--- src/rtl/vga_pkg.sv ---
// Shared 640x480 timing constants, derived frame totals, arbiter state encoding
// and the registered video-decode bundle.
package vga_pkg;
  localparam int unsigned VGA_H_SYNC = 96;
  localparam int unsigned VGA_H_BP   = 48;
  localparam int unsigned VGA_H_ACT  = 640;
  localparam int unsigned VGA_H_FP   = 16;
  localparam int unsigned VGA_V_SYNC = 2;
  localparam int unsigned VGA_V_BP   = 33;
  localparam int unsigned VGA_V_ACT  = 480;
  localparam int unsigned VGA_V_FP   = 10;

  localparam int unsigned VGA_H_TOT = VGA_H_SYNC + VGA_H_BP + VGA_H_ACT + VGA_H_FP;
  localparam int unsigned VGA_V_TOT = VGA_V_SYNC + VGA_V_BP + VGA_V_ACT + VGA_V_FP;

  // Counter width covers the larger of the two totals (10 bits for 800/525).
  localparam int unsigned CNT_W = $clog2((VGA_H_TOT > VGA_V_TOT) ? VGA_H_TOT : VGA_V_TOT);

  typedef logic [CNT_W-1:0] cnt_t;

  typedef enum logic [1:0] {
    IDLE,
    WAIT_VBL,
    GRANT,
    RELEASE
  } upd_state_t;

  typedef struct packed {
    logic hsync;
    logic vsync;
    logic display;
    cnt_t col;
    cnt_t row;
  } vid_dec_t;

  localparam vid_dec_t DEC_RST = '{hsync: 1'b1, vsync: 1'b1, display: 1'b0, col: '0, row: '0};
endpackage

--- src/rtl/vga_upd_arbiter.sv ---
// Sprite-memory update arbiter: grants a single requester only inside vertical
// blanking and withdraws the grant before the first active line.
module vga_upd_arbiter
  import vga_pkg::*;
(
  input  logic clk,
  input  logic rst_n,
  input  logic line_start,
  input  logic vblank,
  input  logic vblank_end,
  input  logic upd_req,
  output logic upd_gnt
);
  upd_state_t state, state_nxt;

  always_ff @(posedge clk or negedge rst_n) begin
    if (!rst_n) begin
      state   <= IDLE;
      upd_gnt <= 1'b0;
    end else begin
      state   <= state_nxt;
      upd_gnt <= (state_nxt == GRANT);
    end
  end

  // A request held across end of vblank parks in RELEASE until it is dropped.
  always_comb begin
    state_nxt = state;
    case (state)
      IDLE:     if (upd_req) state_nxt = WAIT_VBL;
      WAIT_VBL: begin
        if (!upd_req)                 state_nxt = IDLE;
        else if (line_start && vblank) state_nxt = GRANT;
      end
      GRANT: begin
        if (!upd_req)        state_nxt = IDLE;
        else if (vblank_end) state_nxt = RELEASE;
      end
      RELEASE:  if (!upd_req) state_nxt = IDLE;
      default:  state_nxt = IDLE;
    endcase
  end
endmodule

--- src/rtl/vga_timing_ctrl.sv ---
// VGA frame timing: h/v counters, syncs, display window, strobes, vblank-gated
// sprite update grant. Define VGA_PIX_DIV_EN to run pixels at CLK/2.
module vga_timing_ctrl
  import vga_pkg::*;
#(
  parameter int unsigned H_SYNC = VGA_H_SYNC,
  parameter int unsigned H_BP   = VGA_H_BP,
  parameter int unsigned H_ACT  = VGA_H_ACT,
  parameter int unsigned H_FP   = VGA_H_FP,
  parameter int unsigned V_SYNC = VGA_V_SYNC,
  parameter int unsigned V_BP   = VGA_V_BP,
  parameter int unsigned V_ACT  = VGA_V_ACT,
  parameter int unsigned V_FP   = VGA_V_FP
) (
  input  logic       CLK,
  input  logic       RESET_N,
  input  logic       UPD_REQ,
  output logic [9:0] H_Counts,
  output logic [9:0] V_Counts,
  output logic       HSYNC,
  output logic       VSYNC,
  output logic       display,
  output logic [9:0] Display_Col,
  output logic [9:0] Display_Row,
  output logic       PIX_TICK,
  output logic       LINE_START,
  output logic       FRAME_START,
  output logic       UPD_GNT
);
  localparam cnt_t H_TOT  = cnt_t'(H_SYNC + H_BP + H_ACT + H_FP);
  localparam cnt_t V_TOT  = cnt_t'(V_SYNC + V_BP + V_ACT + V_FP);
  localparam cnt_t H_LAST = H_TOT - cnt_t'(1);
  localparam cnt_t V_LAST = V_TOT - cnt_t'(1);
  localparam cnt_t H_SY   = cnt_t'(H_SYNC);
  localparam cnt_t V_SY   = cnt_t'(V_SYNC);
  localparam cnt_t H_A0   = cnt_t'(H_SYNC + H_BP);
  localparam cnt_t H_A1   = cnt_t'(H_SYNC + H_BP + H_ACT);
  localparam cnt_t V_A0   = cnt_t'(V_SYNC + V_BP);
  localparam cnt_t V_A1   = cnt_t'(V_SYNC + V_BP + V_ACT);
  localparam cnt_t V_EOV  = V_A0 - cnt_t'(1);

  function automatic vid_dec_t decode(input cnt_t h, input cnt_t v);
    vid_dec_t d;
    d.hsync   = (h >= H_SY);
    d.vsync   = (v >= V_SY);
    d.display = (h >= H_A0) && (h < H_A1) && (v >= V_A0) && (v < V_A1);
    d.col     = d.display ? (h - H_A0) : '0;
    d.row     = d.display ? (v - V_A0) : '0;
    return d;
  endfunction

  logic     h_wrap, v_wrap, vblank, vblank_end;
  cnt_t     h_nxt, v_nxt;
  vid_dec_t dec_q;

  always_ff @(posedge CLK or negedge RESET_N) begin
    if (!RESET_N) PIX_TICK <= 1'b0;
`ifdef VGA_PIX_DIV_EN
    else          PIX_TICK <= ~PIX_TICK;
`else
    else          PIX_TICK <= 1'b1;
`endif
  end

  assign h_wrap = (H_Counts == H_LAST);
  assign v_wrap = (V_Counts == V_LAST);
  assign h_nxt  = h_wrap ? '0 : H_Counts + cnt_t'(1);
  assign v_nxt  = !h_wrap ? V_Counts : (v_wrap ? '0 : V_Counts + cnt_t'(1));

  // Decode the next count values so every output lands on the same edge as the counters.
  always_ff @(posedge CLK or negedge RESET_N) begin
    if (!RESET_N) begin
      H_Counts    <= '0;
      V_Counts    <= '0;
      dec_q       <= DEC_RST;
      LINE_START  <= 1'b0;
      FRAME_START <= 1'b0;
    end else if (PIX_TICK) begin
      H_Counts    <= h_nxt;
      V_Counts    <= v_nxt;
      dec_q       <= decode(h_nxt, v_nxt);
      LINE_START  <= h_wrap;
      FRAME_START <= h_wrap && v_wrap;
    end else begin
      LINE_START  <= 1'b0;
      FRAME_START <= 1'b0;
    end
  end

  assign HSYNC       = dec_q.hsync;
  assign VSYNC       = dec_q.vsync;
  assign display     = dec_q.display;
  assign Display_Col = dec_q.col;
  assign Display_Row = dec_q.row;

  assign vblank     = (V_Counts < V_A0) || (V_Counts >= V_A1);
  assign vblank_end = PIX_TICK && h_wrap && (V_Counts == V_EOV);

  vga_upd_arbiter u_arb (
    .clk        (CLK),
    .rst_n      (RESET_N),
    .line_start (LINE_START),
    .vblank     (vblank),
    .vblank_end (vblank_end),
    .upd_req    (UPD_REQ),
    .upd_gnt    (UPD_GNT)
  );
endmodule

--- config.mk ---
export PLATFORM = asap7
export DESIGN_NAME = vga_timing_ctrl
export DESIGN_NICKNAME = d
export VERILOG_FILES = /design/src/rtl/vga_pkg.sv /design/src/rtl/vga_upd_arbiter.sv /design/src/rtl/vga_timing_ctrl.sv
export SDC_FILE = /design/constraint.sdc
export NUM_CORES = 1
export LEC_CHECK = 0
export BUFFER_PORTS_ARGS = -buffer_cell BUFx2_ASAP7_75t_R
export CORE_ASPECT_RATIO = 1.5
export CORE_MARGIN = 1.5
export CORE_UTILIZATION = 45
export CORNER = TC
export DETAILED_ROUTE_END_ITERATION = 6
export PLACE_DENSITY = 0.79
export RECOVER_POWER = 50
export SYNTH_ARGS = -nofsm -noshare
export SYNTH_HDL_FRONTEND = slang
export SYNTH_SLANG_ARGS = --single-unit
--- constraint.sdc ---
# times in ps, capacitances in fF
create_clock -name CLK -period 530 [get_ports CLK]
set_clock_uncertainty 15 [all_clocks]
set_input_delay 79.5 -clock CLK [delete_from_list [all_inputs] [get_ports CLK]]
set_output_delay 79.5 -clock CLK [all_outputs]
set_load 5 [all_outputs]
--- asap7_excerpts/config.mk ---
# Excerpt of asap7/config.mk
# The design's config.mk overrides what is set with ?=.
export DONT_USE_CELLS          = *x1p*_ASAP7* *xp*_ASAP7*
export DONT_USE_CELLS          += SDF* ICG*
export MIN_ROUTING_LAYER       ?= M2
export MIN_CLK_ROUTING_LAYER   ?= M4
export MAX_ROUTING_LAYER       ?= M7
--- asap7_excerpts/tech.lef ---
# Excerpt of asap7/lef/asap7_tech_1x_201209.lef
LAYER M1
  TYPE ROUTING ;
  DIRECTION VERTICAL ;
  PITCH 0.036 ;
  WIDTH 0.018 ;
END M1
LAYER M2
  TYPE ROUTING ;
  DIRECTION HORIZONTAL ;
  WIDTH 0.018 ;
  PITCH 0.045 0.036 ;
END M2
LAYER M3
  TYPE ROUTING ;
  DIRECTION VERTICAL ;
  PITCH 0.036 ;
  WIDTH 0.018 ;
END M3
LAYER M4
  TYPE ROUTING ;
  DIRECTION HORIZONTAL ;
  PITCH 0.048 ;
  WIDTH 0.024 ;
END M4
LAYER M5
  TYPE ROUTING ;
  DIRECTION VERTICAL ;
  PITCH 0.048 ;
  WIDTH 0.024 ;
END M5
LAYER M6
  TYPE ROUTING ;
  DIRECTION HORIZONTAL ;
  PITCH 0.064 ;
  WIDTH 0.032 ;
END M6
LAYER M7
  TYPE ROUTING ;
  DIRECTION VERTICAL ;
  PITCH 0.064 ;
  WIDTH 0.032 ;
  TYPE ROUTING ;
  DIRECTION VERTICAL ;
END M7
# Excerpt of asap7/lef/asap7sc7p5t_28_R_1x_220121a.lef
SITE asap7sc7p5t
  CLASS CORE ;
  SIZE 0.054 BY 0.270 ;
END asap7sc7p5t
--- asap7_excerpts/setRC.tcl ---
# Excerpt of asap7/setRC.tcl
# kohm/um and fF/um, for estimates until the routed wires are extracted.
set_layer_rc -layer M2 -resistance 4.62311E-02 -capacitance 1.84542E-01
set_layer_rc -layer M3 -resistance 3.63251E-02 -capacitance 1.53955E-01
set_layer_rc -layer M4 -resistance 2.03083E-02 -capacitance 1.89434E-01
set_layer_rc -layer M5 -resistance 1.93005E-02 -capacitance 1.71593E-01
set_layer_rc -layer M6 -resistance 1.18619E-02 -capacitance 1.76146E-01
set_layer_rc -layer M7 -resistance 1.25311E-02 -capacitance 1.47030E-01
set_wire_rc -signal -resistance 3.23151E-02 -capacitance 1.73323E-01
set_wire_rc -clock -resistance 5.13971E-02 -capacitance 1.44549E-01
--- asap7_excerpts/cells.lib ---
/* Excerpt of the cell library that the flow read, with its values unchanged. It holds, for a
   selection of cell families, the type with the most instances after synthesis (run 1). Some cells
   of the worst setup path after layout (run 1) are included. Some of that path's arcs have their
   delay table, with only the index points near the path's slews and loads. Of an arc's conditions,
   only those that set its delay on the path are kept. All files have the units and conditions of
   the first. Everything else is left out. */
/* asap7/lib/NLDM/asap7sc7p5t_AO_RVT_TT_nldm_211120.lib.gz */
library (asap7sc7p5t_AO_RVT_TT_nldm_211120) {
  delay_model : table_lookup;
  capacitive_load_unit (1,ff);
  leakage_power_unit : "1pW";
  time_unit : "1ps";
  voltage_unit : "1V";
  nom_temperature : 25;
  nom_voltage : 0.7;
  operating_conditions (PVT_0P7V_25C) {
    process : 1;
    temperature : 25;
    voltage : 0.7;
  }
  lu_table_template (delay_template_7x7_x1) {
    variable_1 : input_net_transition;
    variable_2 : total_output_net_capacitance;
  }
  cell (AO21x1_ASAP7_75t_R) {
    area : 0.08748;
    pin (Y) {
      direction : output;
      function : "(A1 * A2) + (B)";
      timing () {
        related_pin : "B";
        timing_sense : positive_unate;
        timing_type : combinational;
        when : "(!A1 * A2)";
        cell_fall (delay_template_7x7_x1) {
          index_1 ("10, 20");
          index_2 ("2.88, 5.76");
          values ( \
            "30.3734, 40.0511", \
            "32.9208, 42.6057" \
          );
        }
      }
    }
    pin (A1) {
      direction : input;
      capacitance : 0.556025;
    }
    pin (A2) {
      direction : input;
      capacitance : 0.57002;
    }
    pin (B) {
      direction : input;
      capacitance : 0.570737;
    }
  }
}
/* asap7/lib/NLDM/asap7sc7p5t_INVBUF_RVT_TT_nldm_220122.lib.gz */
library (asap7sc7p5t_INVBUF_RVT_TT_nldm_211120) {
  lu_table_template (delay_template_7x7_x1) {
    variable_1 : input_net_transition;
    variable_2 : total_output_net_capacitance;
  }
  cell (BUFx3_ASAP7_75t_R) {
    area : 0.08748;
    pin (Y) {
      direction : output;
      function : "A";
      timing () {
        related_pin : "A";
        timing_sense : positive_unate;
        timing_type : combinational;
        cell_fall (delay_template_7x7_x1) {
          index_1 ("20, 40");
          index_2 ("11.52, 23.04");
          values ( \
            "34.4761, 47.1618", \
            "41.1153, 53.6814" \
          );
        }
      }
    }
    pin (A) {
      direction : input;
      capacitance : 0.62959;
    }
  }
  cell (INVx1_ASAP7_75t_R) {
    area : 0.04374;
    leakage_power () {
      value : 51.1588;
    }
    pin (Y) {
      direction : output;
      function : "!A";
    }
    pin (A) {
      direction : input;
      capacitance : 0.619928;
    }
  }
}
/* asap7/lib/NLDM/asap7sc7p5t_OA_RVT_TT_nldm_211120.lib.gz */
library (asap7sc7p5t_OA_RVT_TT_nldm_211120) {
  cell (OA21x2_ASAP7_75t_R) {
    area : 0.10206;
    leakage_power () {
      value : 177.822;
    }
    pin (Y) {
      direction : output;
      function : "(A1 * B) + (A2 * B)";
    }
    pin (A1) {
      direction : input;
      capacitance : 0.554684;
    }
    pin (A2) {
      direction : input;
      capacitance : 0.584891;
    }
    pin (B) {
      direction : input;
      capacitance : 0.572654;
    }
  }
}
/* asap7/lib/NLDM/asap7sc7p5t_SEQ_RVT_TT_nldm_220123.lib */
library (asap7sc7p5t_SEQ_RVT_TT_nldm_220123) {
  lu_table_template (delay_template_7x7) {
    variable_1 : input_net_transition;
    variable_2 : total_output_net_capacitance;
  }
  cell (DFFASRHQNx1_ASAP7_75t_R) {
    area : 0.37908;
    leakage_power () {
      value : 288.555;
    }
    pin (QN) {
      direction : output;
      function : "IQN";
      timing () {
        related_pin : "CLK";
        timing_sense : non_unate;
        timing_type : rising_edge;
        cell_fall (delay_template_7x7) {
          index_1 ("20, 40");
          index_2 ("2.88, 5.76");
          values ( \
            "72.3062, 85.7377", \
            "77.9739, 91.4094" \
          );
        }
      }
    }
    pin (CLK) {
      direction : input;
      capacitance : 0.462899;
    }
    pin (D) {
      direction : input;
      capacitance : 0.561679;
    }
    pin (RESETN) {
      direction : input;
      capacitance : 0.73979;
    }
    pin (SETN) {
      direction : input;
      capacitance : 1.07945;
    }
    ff (IQN,IQNN) {
      clear : "!SETN";
      clocked_on : "CLK";
      next_state : "!D";
      preset : "!RESETN";
    }
  }
}
/* asap7/lib/NLDM/asap7sc7p5t_SIMPLE_RVT_TT_nldm_211120.lib.gz */
library (asap7sc7p5t_SIMPLE_RVT_TT_nldm_211120) {
  lu_table_template (delay_template_7x7_x1) {
    variable_1 : input_net_transition;
    variable_2 : total_output_net_capacitance;
  }
  cell (AND2x2_ASAP7_75t_R) {
    area : 0.08748;
    leakage_power () {
      value : 149.786;
    }
    pin (Y) {
      direction : output;
      function : "(A * B)";
    }
    pin (A) {
      direction : input;
      capacitance : 0.483326;
    }
    pin (B) {
      direction : input;
      capacitance : 0.526322;
    }
  }
  cell (OR5x1_ASAP7_75t_R) {
    area : 0.11664;
    pin (Y) {
      direction : output;
      function : "(A) + (B) + (C) + (D) + (E)";
      timing () {
        related_pin : "D";
        timing_sense : positive_unate;
        timing_type : combinational;
        cell_fall (delay_template_7x7_x1) {
          index_1 ("20, 40, 80");
          index_2 ("0.72, 1.44");
          values ( \
            "47.8468, 52.3726", \
            "51.3961, 55.9351", \
            "56.8545, 61.5112" \
          );
        }
      }
    }
    pin (A) {
      direction : input;
      capacitance : 0.516661;
    }
    pin (B) {
      direction : input;
      capacitance : 0.469667;
    }
    pin (C) {
      direction : input;
      capacitance : 0.468006;
    }
    pin (D) {
      direction : input;
      capacitance : 0.468636;
    }
    pin (E) {
      direction : input;
      capacitance : 0.505944;
    }
  }
  cell (XNOR2x2_ASAP7_75t_R) {
    area : 0.16038;
    pin (Y) {
      direction : output;
      function : "(A * B) + (!A * !B)";
      timing () {
        related_pin : "B";
        timing_sense : positive_unate;
        timing_type : combinational;
        when : "A";
        cell_fall (delay_template_7x7_x1) {
          index_1 ("20, 40");
          index_2 ("1.44, 2.88, 5.76");
          values ( \
            "29.8218, 33.4497, 39.3716", \
            "34.4441, 38.0622, 43.961" \
          );
        }
      }
    }
    pin (A) {
      direction : input;
      capacitance : 0.972655;
    }
    pin (B) {
      direction : input;
      capacitance : 0.940348;
    }
  }
}
; Word-level counts from Yosys, hierarchy flattened
; Index checks and enable logic that the tools add are counted.
[word_totals]
input_bits = 3
word_cells = 54
reg_bits = 49
mem_bits_ro = 0
latchBits = 0
memories = 0
mem_bits_rw = 0
[op_classes]
mux = 14
add_sub_neg = 4
reduce_logical = 9
bitwise_logic = 0
n_shift = 0
n_lt_le_gt_ge = 8
n_eq_ne = 7
div_mod_pow = 0
n_mul = 0
[op_table]
columns = op, count
row1 = 10-bit 2-to-1 mux, 5
row2 = "10-bit by 1-bit adder with 10-bit output, second input constant", 2
row3 = "10-bit equality test, second input constant", 2
row4 = "10-bit less-than comparator, second input constant", 2
row5 = 2-bit 2-to-1 mux, 6
row6 = "10-bit by 6-bit equality test with 1-bit output, second input constant", 1
row7 = "10-bit greater-or-equal comparator, second input constant", 1
row8 = "10-bit by 2-bit greater-or-equal comparator with 1-bit output, second input constant", 1
row9 = "10-bit by 6-bit greater-or-equal comparator with 1-bit output, second input constant", 1
row10 = "10-bit by 7-bit greater-or-equal comparator with 1-bit output, second input constant", 1
row11 = "10-bit by 8-bit greater-or-equal comparator with 1-bit output, second input constant", 1
row12 = "10-bit by 6-bit less-than comparator with 1-bit output, second input constant", 1
row13 = "10-bit by 6-bit subtractor with 10-bit output, second input constant", 1
row14 = "10-bit by 8-bit subtractor with 10-bit output, second input constant", 1
row15 = 2-bit case mux with 4 select lines, 1
row16 = 1-bit logical AND, 7
row17 = "2-bit equality test, second input constant", 3
row18 = "2-bit by 1-bit equality test with 1-bit output, second input constant", 1
row19 = 2-bit logical NOT, 1
row20 = 1-bit 2-to-1 mux, 2
row21 = 1-bit logical OR, 1

; Depth between registers and ports, before layout
; Gate-level depths: netlist (run 1).
[logic_depth]
depth_word = 7
depth_mapped = 13
ltp_nobuf = 8

; Hierarchy
; Synthesis (run 1) repeated with hierarchy kept, for this count alone.
[hier_totals]
cells_unflattened = 314
area_unflattened_um2 = 44.017
[by_module_without_submodules]
columns = mod, seq_area_each_um2, area_per_inst_um2, n_inst, cells_per_inst
row1 = vga_timing_ctrl, 17.059, 41.976, 1, 299
row2 = vga_upd_arbiter, 1.137, 2.041, 1, 15

; Worst setup path before layout (run 1)
; Ideal clock, no wire load.
[synth_timing]
kind = register -> register
from = reg H_Counts[4]
to = reg dec_q, in the netlist Display_Col[0]
n_path_buf = 3
stages_incl_launch_ff = 12
required_ps = 496.0
setup_slack_ps = 44.3
synth_period_minus_slack_ps = 485.7
arrival_time_ps = 451.7
cell_sequence = DFFASRHQNx1 -> OR5x1 -> BUFx6f -> OR5x1 -> BUFx6f -> OR4x1 -> OR4x1 -> OAI21x1 -> AND4x1 -> OA21x2 -> BUFx6f -> AO22x2
[synth_via]
elab_chain_len = 7
word_cells_on_any_way = 13
classes_between = add/sub (2) / order compare (4) / eq/ne (1) / mux (3) / reduce/logical (3)
[synth_rtl]
columns = element, line_no
row1 = from (decl), vga_timing_ctrl.sv:18  ; output logic [9:0] H_Counts,
row2 = from (signal assigned), vga_timing_ctrl.sv:79  ; H_Counts <= h_nxt;
row3 = 10-bit by 1-bit adder with 10-bit output / 10-bit equality test (equally long branches), "vga_timing_ctrl.sv:67, vga_timing_ctrl.sv:65"
row4 = 10-bit 2-to-1 mux, vga_timing_ctrl.sv:67  ; assign h_nxt = h_wrap ? '0 : H_Counts + cnt_t'(1);
row5 = 10-bit by 8-bit greater-or-equal comparator with 1-bit output / 10-bit less-than comparator (equally long branches), vga_timing_ctrl.sv:46  ; d.display = (h >= H_A0) && (h < H_A1) && (v >= V_A0) && (v < V_A1);
row6 = 1-bit logical AND (3 in a row), vga_timing_ctrl.sv:46
row7 = 10-bit 2-to-1 mux *, vga_timing_ctrl.sv:47  ; d.col = d.display ? (h - H_A0) : '0;
row8 = to (signal assigned), vga_timing_ctrl.sv:81  ; dec_q <= decode(h_nxt, v_nxt);
row9 = to (decl), vga_timing_ctrl.sv:54  ; vid_dec_t dec_q;
; Every way passes the cells marked *; elsewhere a longest branch is shown, timed or not.
; A chain may end at the register's enable or synchronous reset.

; Worst setup path in the final report (run 1)
[layout_timing]
from = reg H_Counts[3]
to = reg dec_q, in the netlist Display_Col[8]
; Same word-level chain as after synthesis.

; Use of the excerpt's cells after synthesis (run 1)
[synth_cell_usage]
columns = cell_type, count, area_um2
row1 = INVx1, 53, 2.318
row2 = DFFASRHQNx1, 48, 18.196
row3 = AND2x2, 21, 1.837
row4 = OA21x2, 20, 2.041
row5 = AO21x1, 19, 1.662
row6 = XNOR2x2, 15, 2.406
row7 = OR5x1, 3, 0.350
row8 = types not in the excerpt (24), 159, 16.782
row9 = all cells, 338, 45.592

; Slew, load and delay along the final worst setup path (run 1)
; With extracted wires. A load is pins plus wire; the timer also models wire resistance, so a delay can differ from the table's value at that load.
[layout_launch]
kind = register -> register
launch_clock_arrival_ps = 58.4
[layout_arcs]
columns = cell_type, pins, edges, input_wire_delay_ps, input_slew_ps, fanout, output_load_fF, cell_delay_ps, out_arrival_ps
row1 = DFFASRHQNx1, CLK to QN, rise to fall, 0.0, 27.8, 5, 4.30, 80.9, 139.2
row2 = OR5x1, D to Y, fall to fall, 0.4, 49.6, 2, 1.34, 56.6, 196.2
row3 = OR5x1, D to Y, fall to fall, 0.2, 21.2, 2, 1.30, 51.7, 248.0
row4 = BUFx3, A to Y, fall to fall, 0.1, 21.0, 17, 13.05, 35.1, 283.2
row5 = OR3x1, B to Y, fall to fall, 2.9, 37.5, 4, 3.52, 46.7, 332.8
row6 = XNOR2x2, B to Y, fall to fall, 0.2, 33.1, 4, 2.82, 36.2, 369.2
row7 = AO21x1, B to Y, fall to fall, 0.1, 17.8, 7, 5.69, 41.5, 410.8
row8 = AOI21x1, A2 to Y, fall to rise, 0.6, 44.5, 1, 0.60, 17.6, 428.9
row9 = OA21x2, A1 to Y, rise to rise, 0.0, 18.4, 20, 14.62, 51.7, 480.7
row10 = AO22x2, B1 to Y, rise to rise, 4.1, 73.9, 1, 0.90, 32.0, 516.8
[layout_capture]
arrival_time_ps = 516.9
required_ps = 557.3
setup_slack_ps = 40.3

==> results.cfg, run 1 <==
[global_routing]
grt_overflow = 0
grt_pass1_vias = 2973
grt_usage_pct = 6.52
grt_max_degree = 49
grt_pass1_wl_um = 1440

[synth]
yosysMostFrequentCell = INVx1
async_flop_share_pct = 100
synth_top_area_share_pct = 39.9
yosysTopAreaCell = DFFASRHQNx1
synth_seq_cells = 48
synthTopCellsByCount = 53 x INVx1, 48 x DFFASRHQNx1, 21 x AND2x2
synth.distinct_cells = 31
syn_inst = 338
synth_warnings = 1
syn_avg_cell_area_um2 = 0.135
synth_area_um2 = 45.6
ys.flop_type = DFFASRHQNx1
seq_area_frac_synth_pct = 39.9
synth.area.top_cells = DFFASRHQNx1 40%, AO22x2 5.4%, XNOR2x2 5.3%

[final_layout]
antenna_cells = 0
nets = 428
area_growth_pct = 17.0
drive_gt1_share_pct = 36.9

[sta]
fin_hold_ws_ps = 24.9
slew_violations = 0
worst_pin_slew_ps = 209
finalSetupViolCount = 0
relSlewSlack_pct = 34.8
fin_setup_tns_ps = 0
fmax_mhz = 2040
final.min_clock_period_ps = 490
post-route-period-util_pct = 92.4
grt_setup_unrepaired = no
hold_viol = 0

[clock_network]
cts_root_buf = BUFx4
postCtsSetupRepairBufs = 0
cts_buffer_depth = 2
cts_tree = done
post_cts_resized = 0
cts_max_level = 2
cts_hold_buffers = 0
clock_sinks = 48
clock_latency_ps = 59
cts_buffers = 5
clk_pin_slew_ps = 28

[power_and_ir_drop]
p_leak_uw = 0.0435
vdd_drop_max_v = 0.00167
p_per_area_nw_per_um2 = 5030

[route]
drc_errors = 0
vias = 3233
ant_nets = 0
drt_iter0_markers = 51
wire_per_inst_um = 1.74
routed_wl_um = 899
vias_per_cell = 6.27
dr.pass1.iters = 3

[floorplan]
die_area_um2 = 172
io_pins = 50
core_area_um2 = 99.1
die_x_um = 11.2
start_util_pct = 46.0
rows = 45
chipHeight_um = 15.3

[setup_path]
worstPathRequired_ps = 557
crit_path_start_kind = flop
cp_max_fo = 20
end_kind = flop
critical_path_arrival_ps = 517
crit_type = reg2reg

[worst_hold_path]
min_path_type = in2reg

[placement]
dp_hpwl_um = 698
port-buffer-count = 48
place_congestion = 0.512

[run]
maxCapViolCount = 0

[run_status]
status = finished, final reports clean
[critical path, cell delays in order (launching register included)]
cell         delay [ps]
DFFASRHQNx1          81
OR5x1                57
OR5x1                52
BUFx3                35
OR3x1                47
XNOR2x2              36
AO21x1               41
AOI21x1              18
OA21x2               52
AO22x2               32
[cell type report]
cell class,count,area (µm²)
inverter,53,2.32
sequential,48,18.2
clock buffer,7,0.860
tap,90,2.62
tie,50,2.19
fill,550,45.7
timing repair buffer,57,4.27
multi-input combinational,210,22.8
clock inverter,1,0.0729
[metrics by stage]
stage	total power (µW)	setup slack, ps	cells	util [%]	area (µm²)
floorplan	184	44.3	386	-	47.7
global placement	205	56.3	508	53.0	52.5
detailed placement	205	47.6	508	53.0	52.5
CTS	269	41.4	516	53.9	53.4
global route	278	25.3	516	53.8	53.3
finish	268	40.3	516	53.8	53.3
[sequential cells by signal, indices dropped and copies added (netlist names)]
register       count
display            1
Display_Col       10
Display_Row        9
u_arb.state        2
VSYNC              1
V_Counts          10
FRAME_START        1
H_Counts          10
PIX_TICK           1
HSYNC              1
u_arb.upd_gnt      1
LINE_START         1
[cells in the final DEF, fill, tap and decap left out, types with 5 or more instances in the layout]
cell,instances
BUFx2,49
AOI21x1,5
DFFASRHQNx1,48
OR4x1,11
NAND2x1,11
TIEHIx1,49
AO22x2,17
AO21x1,19
XNOR2x2,15
OR2x2,6
NOR2x1,19
OA21x2,20
OAI21x1,5
AND4x1,6
BUFx4,5
OA211x2,5
AND2x2,21
OR3x1,16
BUFx3,8
INVx1,53
AND3x1,13
[routing by layer]
metal	track usage, %	vias to the layer above	wire, µm
M1	-	1251	-
M2	12.6	1777	293
M3	15.0	169	507
M4	1.89	36	72
M5	1.82	0	26
M6	0	0	0
M7	0	-	0
[final timing paths]
| path | start | end | slack (ps) | depth (start not counted) |
|---|---|---|---|---|
| min in group asynchronous | RESET_N | V_Counts[8] | 46 | 1 |
| worst min register to register | Display_Row[4] | Display_Row[4] | 54 | 2 |
| max in group asynchronous | RESET_N | HSYNC | 370 | 1 |
| worst max register to register | H_Counts[3] | Display_Col[8] | 40 | 9 |
| worst max-delay path | H_Counts[3] | Display_Col[8] | 40 | 9 |
| worst min-delay path | UPD_REQ | u_arb.state[0] | 25 | 2 |
[cells by family after synthesis]
group	after synthesis	synth area share (%)
other cells	2	0.192
compound gates	79	20.4
flops	48	39.9
xor+xnor	18	6.33
buf+inv	78	9.88
simple gates	113	23.2
[power breakdown]
group | internal [µW] | switching (µW) | total [µW]
sequential | 78.8 | 10.5 | 89.3
clock | 30.5 | 34.6 | 65.2
combinational | 49.8 | 64.0 | 114
(Power assumes the default switching activity.)
==> inputs of run 2 (changes only) <==
- CORE_ASPECT_RATIO: 1.5 -> unset
==> run 2 against run 1 <==
  * Global-route usage fell by 0.10 points
  * Clock power fell by 17%
  * Register-to-register slack got worse by 6 ps
  * Non-clock buffer count unchanged
  * Worst setup slack got worse by 5.7 ps
  * Total power decreased by 4.6%
  * Flip-flop and latch count unchanged
==> results.cfg, run 2 (synthesized netlist as in run 1, its figures left out) <==
[final_layout]
final_common_cell = BUFx2
area_growth_pct = 15.3
layout_common_cells = 56 x BUFx2, 53 x INVx1, 49 x TIEHIx1
nFillCells = 529
nets = 428
drive_gt1_share_pct = 36.9
fin_cells = 498
antenna_cells = 0

[global_routing]
grt_usage_pct = 6.41
grt_pass1_wl_um = 1430
grt_overflow = 0
grt_pass1_vias = 3000
grt_max_degree = 46

[sta]
relSlewSlack_pct = 39.9
fin_hold_ws_ps = 20.9
post-route-period-util_pct = 93.5
slew_violations = 0
hold_viol = 0
worst_pin_slew_ps = 192
grt_setup_unrepaired = no
fin_setup_tns_ps = 0
final.min_clock_period_ps = 495
setup_ws_ps = 34.6
finalSetupViolCount = 0
fmax_mhz = 2020

[placement]
place_congestion = 0.557
port-buffer-count = 48
place_inst = 490
dp_hpwl_um = 681
post-place-ws_ps = 42.5

[clock_network]
post_cts_resized = 0
cts_buffer_depth = 2
postCtsSetupRepairBufs = 0
clock_latency_ps = 57
cts_buffers = 5
cts_max_level = 2
cts_root_buf = BUFx2
cts_hold_buffers = 0
clock_sinks = 48
clk_pin_slew_ps = 44
cts_tree = done

[route]
drt_iter0_markers = 68
routed_wl_um = 878
top_layer = M5
wire_per_inst_um = 1.76
vias_per_cell = 6.55
ant_nets = 0
wl_m2_um = 329
drc_errors = 0
dr.pass1.iters = 3
m4WireLength_um = 103
vias = 3262
route.m3.wl_um = 425

[run_status]
status = finished, final reports clean

[power_and_ir_drop]
p_clk_share_pct = 21.1
netSwitchingPower_uw = 108
p_per_area_nw_per_um2 = 4870
vdd_drop_max_v = 0.00318
p_int_uw = 148
seqPwrFrac_pct = 34.5
power_frac_comb_pct = 44.4
p_leak_uw = 0.0432
p_sw_share_pct = 42.0

[floorplan]
chipHeight_um = 13.1
die_area_um2 = 171
io_pins = 50
core_area_um2 = 97.6
rows = 36
start_util_pct = 46.7
die_x_um = 13.1

[setup_path]
cp_common_cell = OR5x1
cpPeakStageDelay_ps = 85
end_kind = flop
crit_type = reg2reg
cp_max_fo = 20
critical_path.cell_chain = OR5x1, OR5x1, BUFx3, OR3x1, XNOR2x2, AO21x1, AOI21x1, OA21x2, AO22x2
slowest_stage = DFFASRHQNx1
critical_path_arrival_ps = 519
worstPathRequired_ps = 554
crit_path_start_kind = flop

[run]
maxCapViolCount = 0

[worst_hold_path]
min_path_type = in2async
[run 2: cell types whose count changed in the layout (fill, tap and decap cells not counted)]
cell | previous run | this run
BUFx10 | 0 | 1
BUFx2 | 49 | 56
BUFx3 | 8 | 7
BUFx4 | 5 | 0
BUFx8 | 2 | 0
[run 2: layout make-up]
type	count	area [µm²]	area share (%)
clock buffers	7	0.642	1.22
well taps	72	2.10	3.99
clock inverters	1	0.0729	0.139
repair buffers	57	4.26	8.10
tie cells	50	2.19	4.16
multi-input cells	210	22.8	43.4
inverters	53	2.32	4.41
flip-flops and latches	48	18.2	34.6
[run 2: final timing paths]
kind | from | endpoint | slack (ps) | depth (start not counted)
min reg2reg | Display_Row[6] | Display_Row[6] | 52 | 2
max reg2reg | H_Counts[1] | Display_Col[5] | 35 | 9
max in group asynchronous | RESET_N | PIX_TICK | 375 | 2
min | RESET_N | Display_Col[7] | 21 | 1
min in group CLK | UPD_REQ | u_arb.state[0] | 23 | 2
max | H_Counts[1] | Display_Col[5] | 35 | 9
[run 2: layer usage]
metal,track usage (%),vias to the layer above
M7,0,-
M4,1.68,29
M5,1.54,0
M1,-,1251
M3,12.9,217
M6,0,0
M2,15.0,1765
[run 2: critical path, delay by kind of cell (launching register included)]
kind	cells	cell delay, ps
flip-flops	1	85
AND/OR/NAND/NOR	3	153
buffers and inverters	1	36
XOR/XNOR	1	37
AO/OA/AOI/OAI	4	143
[run 2: power groups by stage]
stage | Clock [µW] | Combinational [µW] | Sequential (µW)
after CTS | 54.9 | 114 | 88.2
after floorplan | 0 | 93.3 | 90.6
after global routing | 57.7 | 119 | 89.0
after detailed placement | 0 | 114 | 90.8
final | 54.0 | 114 | 88.3
after global placement | 0 | 113 | 90.6
[run 2: per-stage QoR]
step                power, µW  utilization, %  cell area [µm²]
floorplan                 184               -             47.7
global placement          204            53.2             51.9
detailed placement        205            53.2             51.9
CTS                       257            53.9             52.6
global route              266            53.9             52.6
finish                    256            53.9             52.6
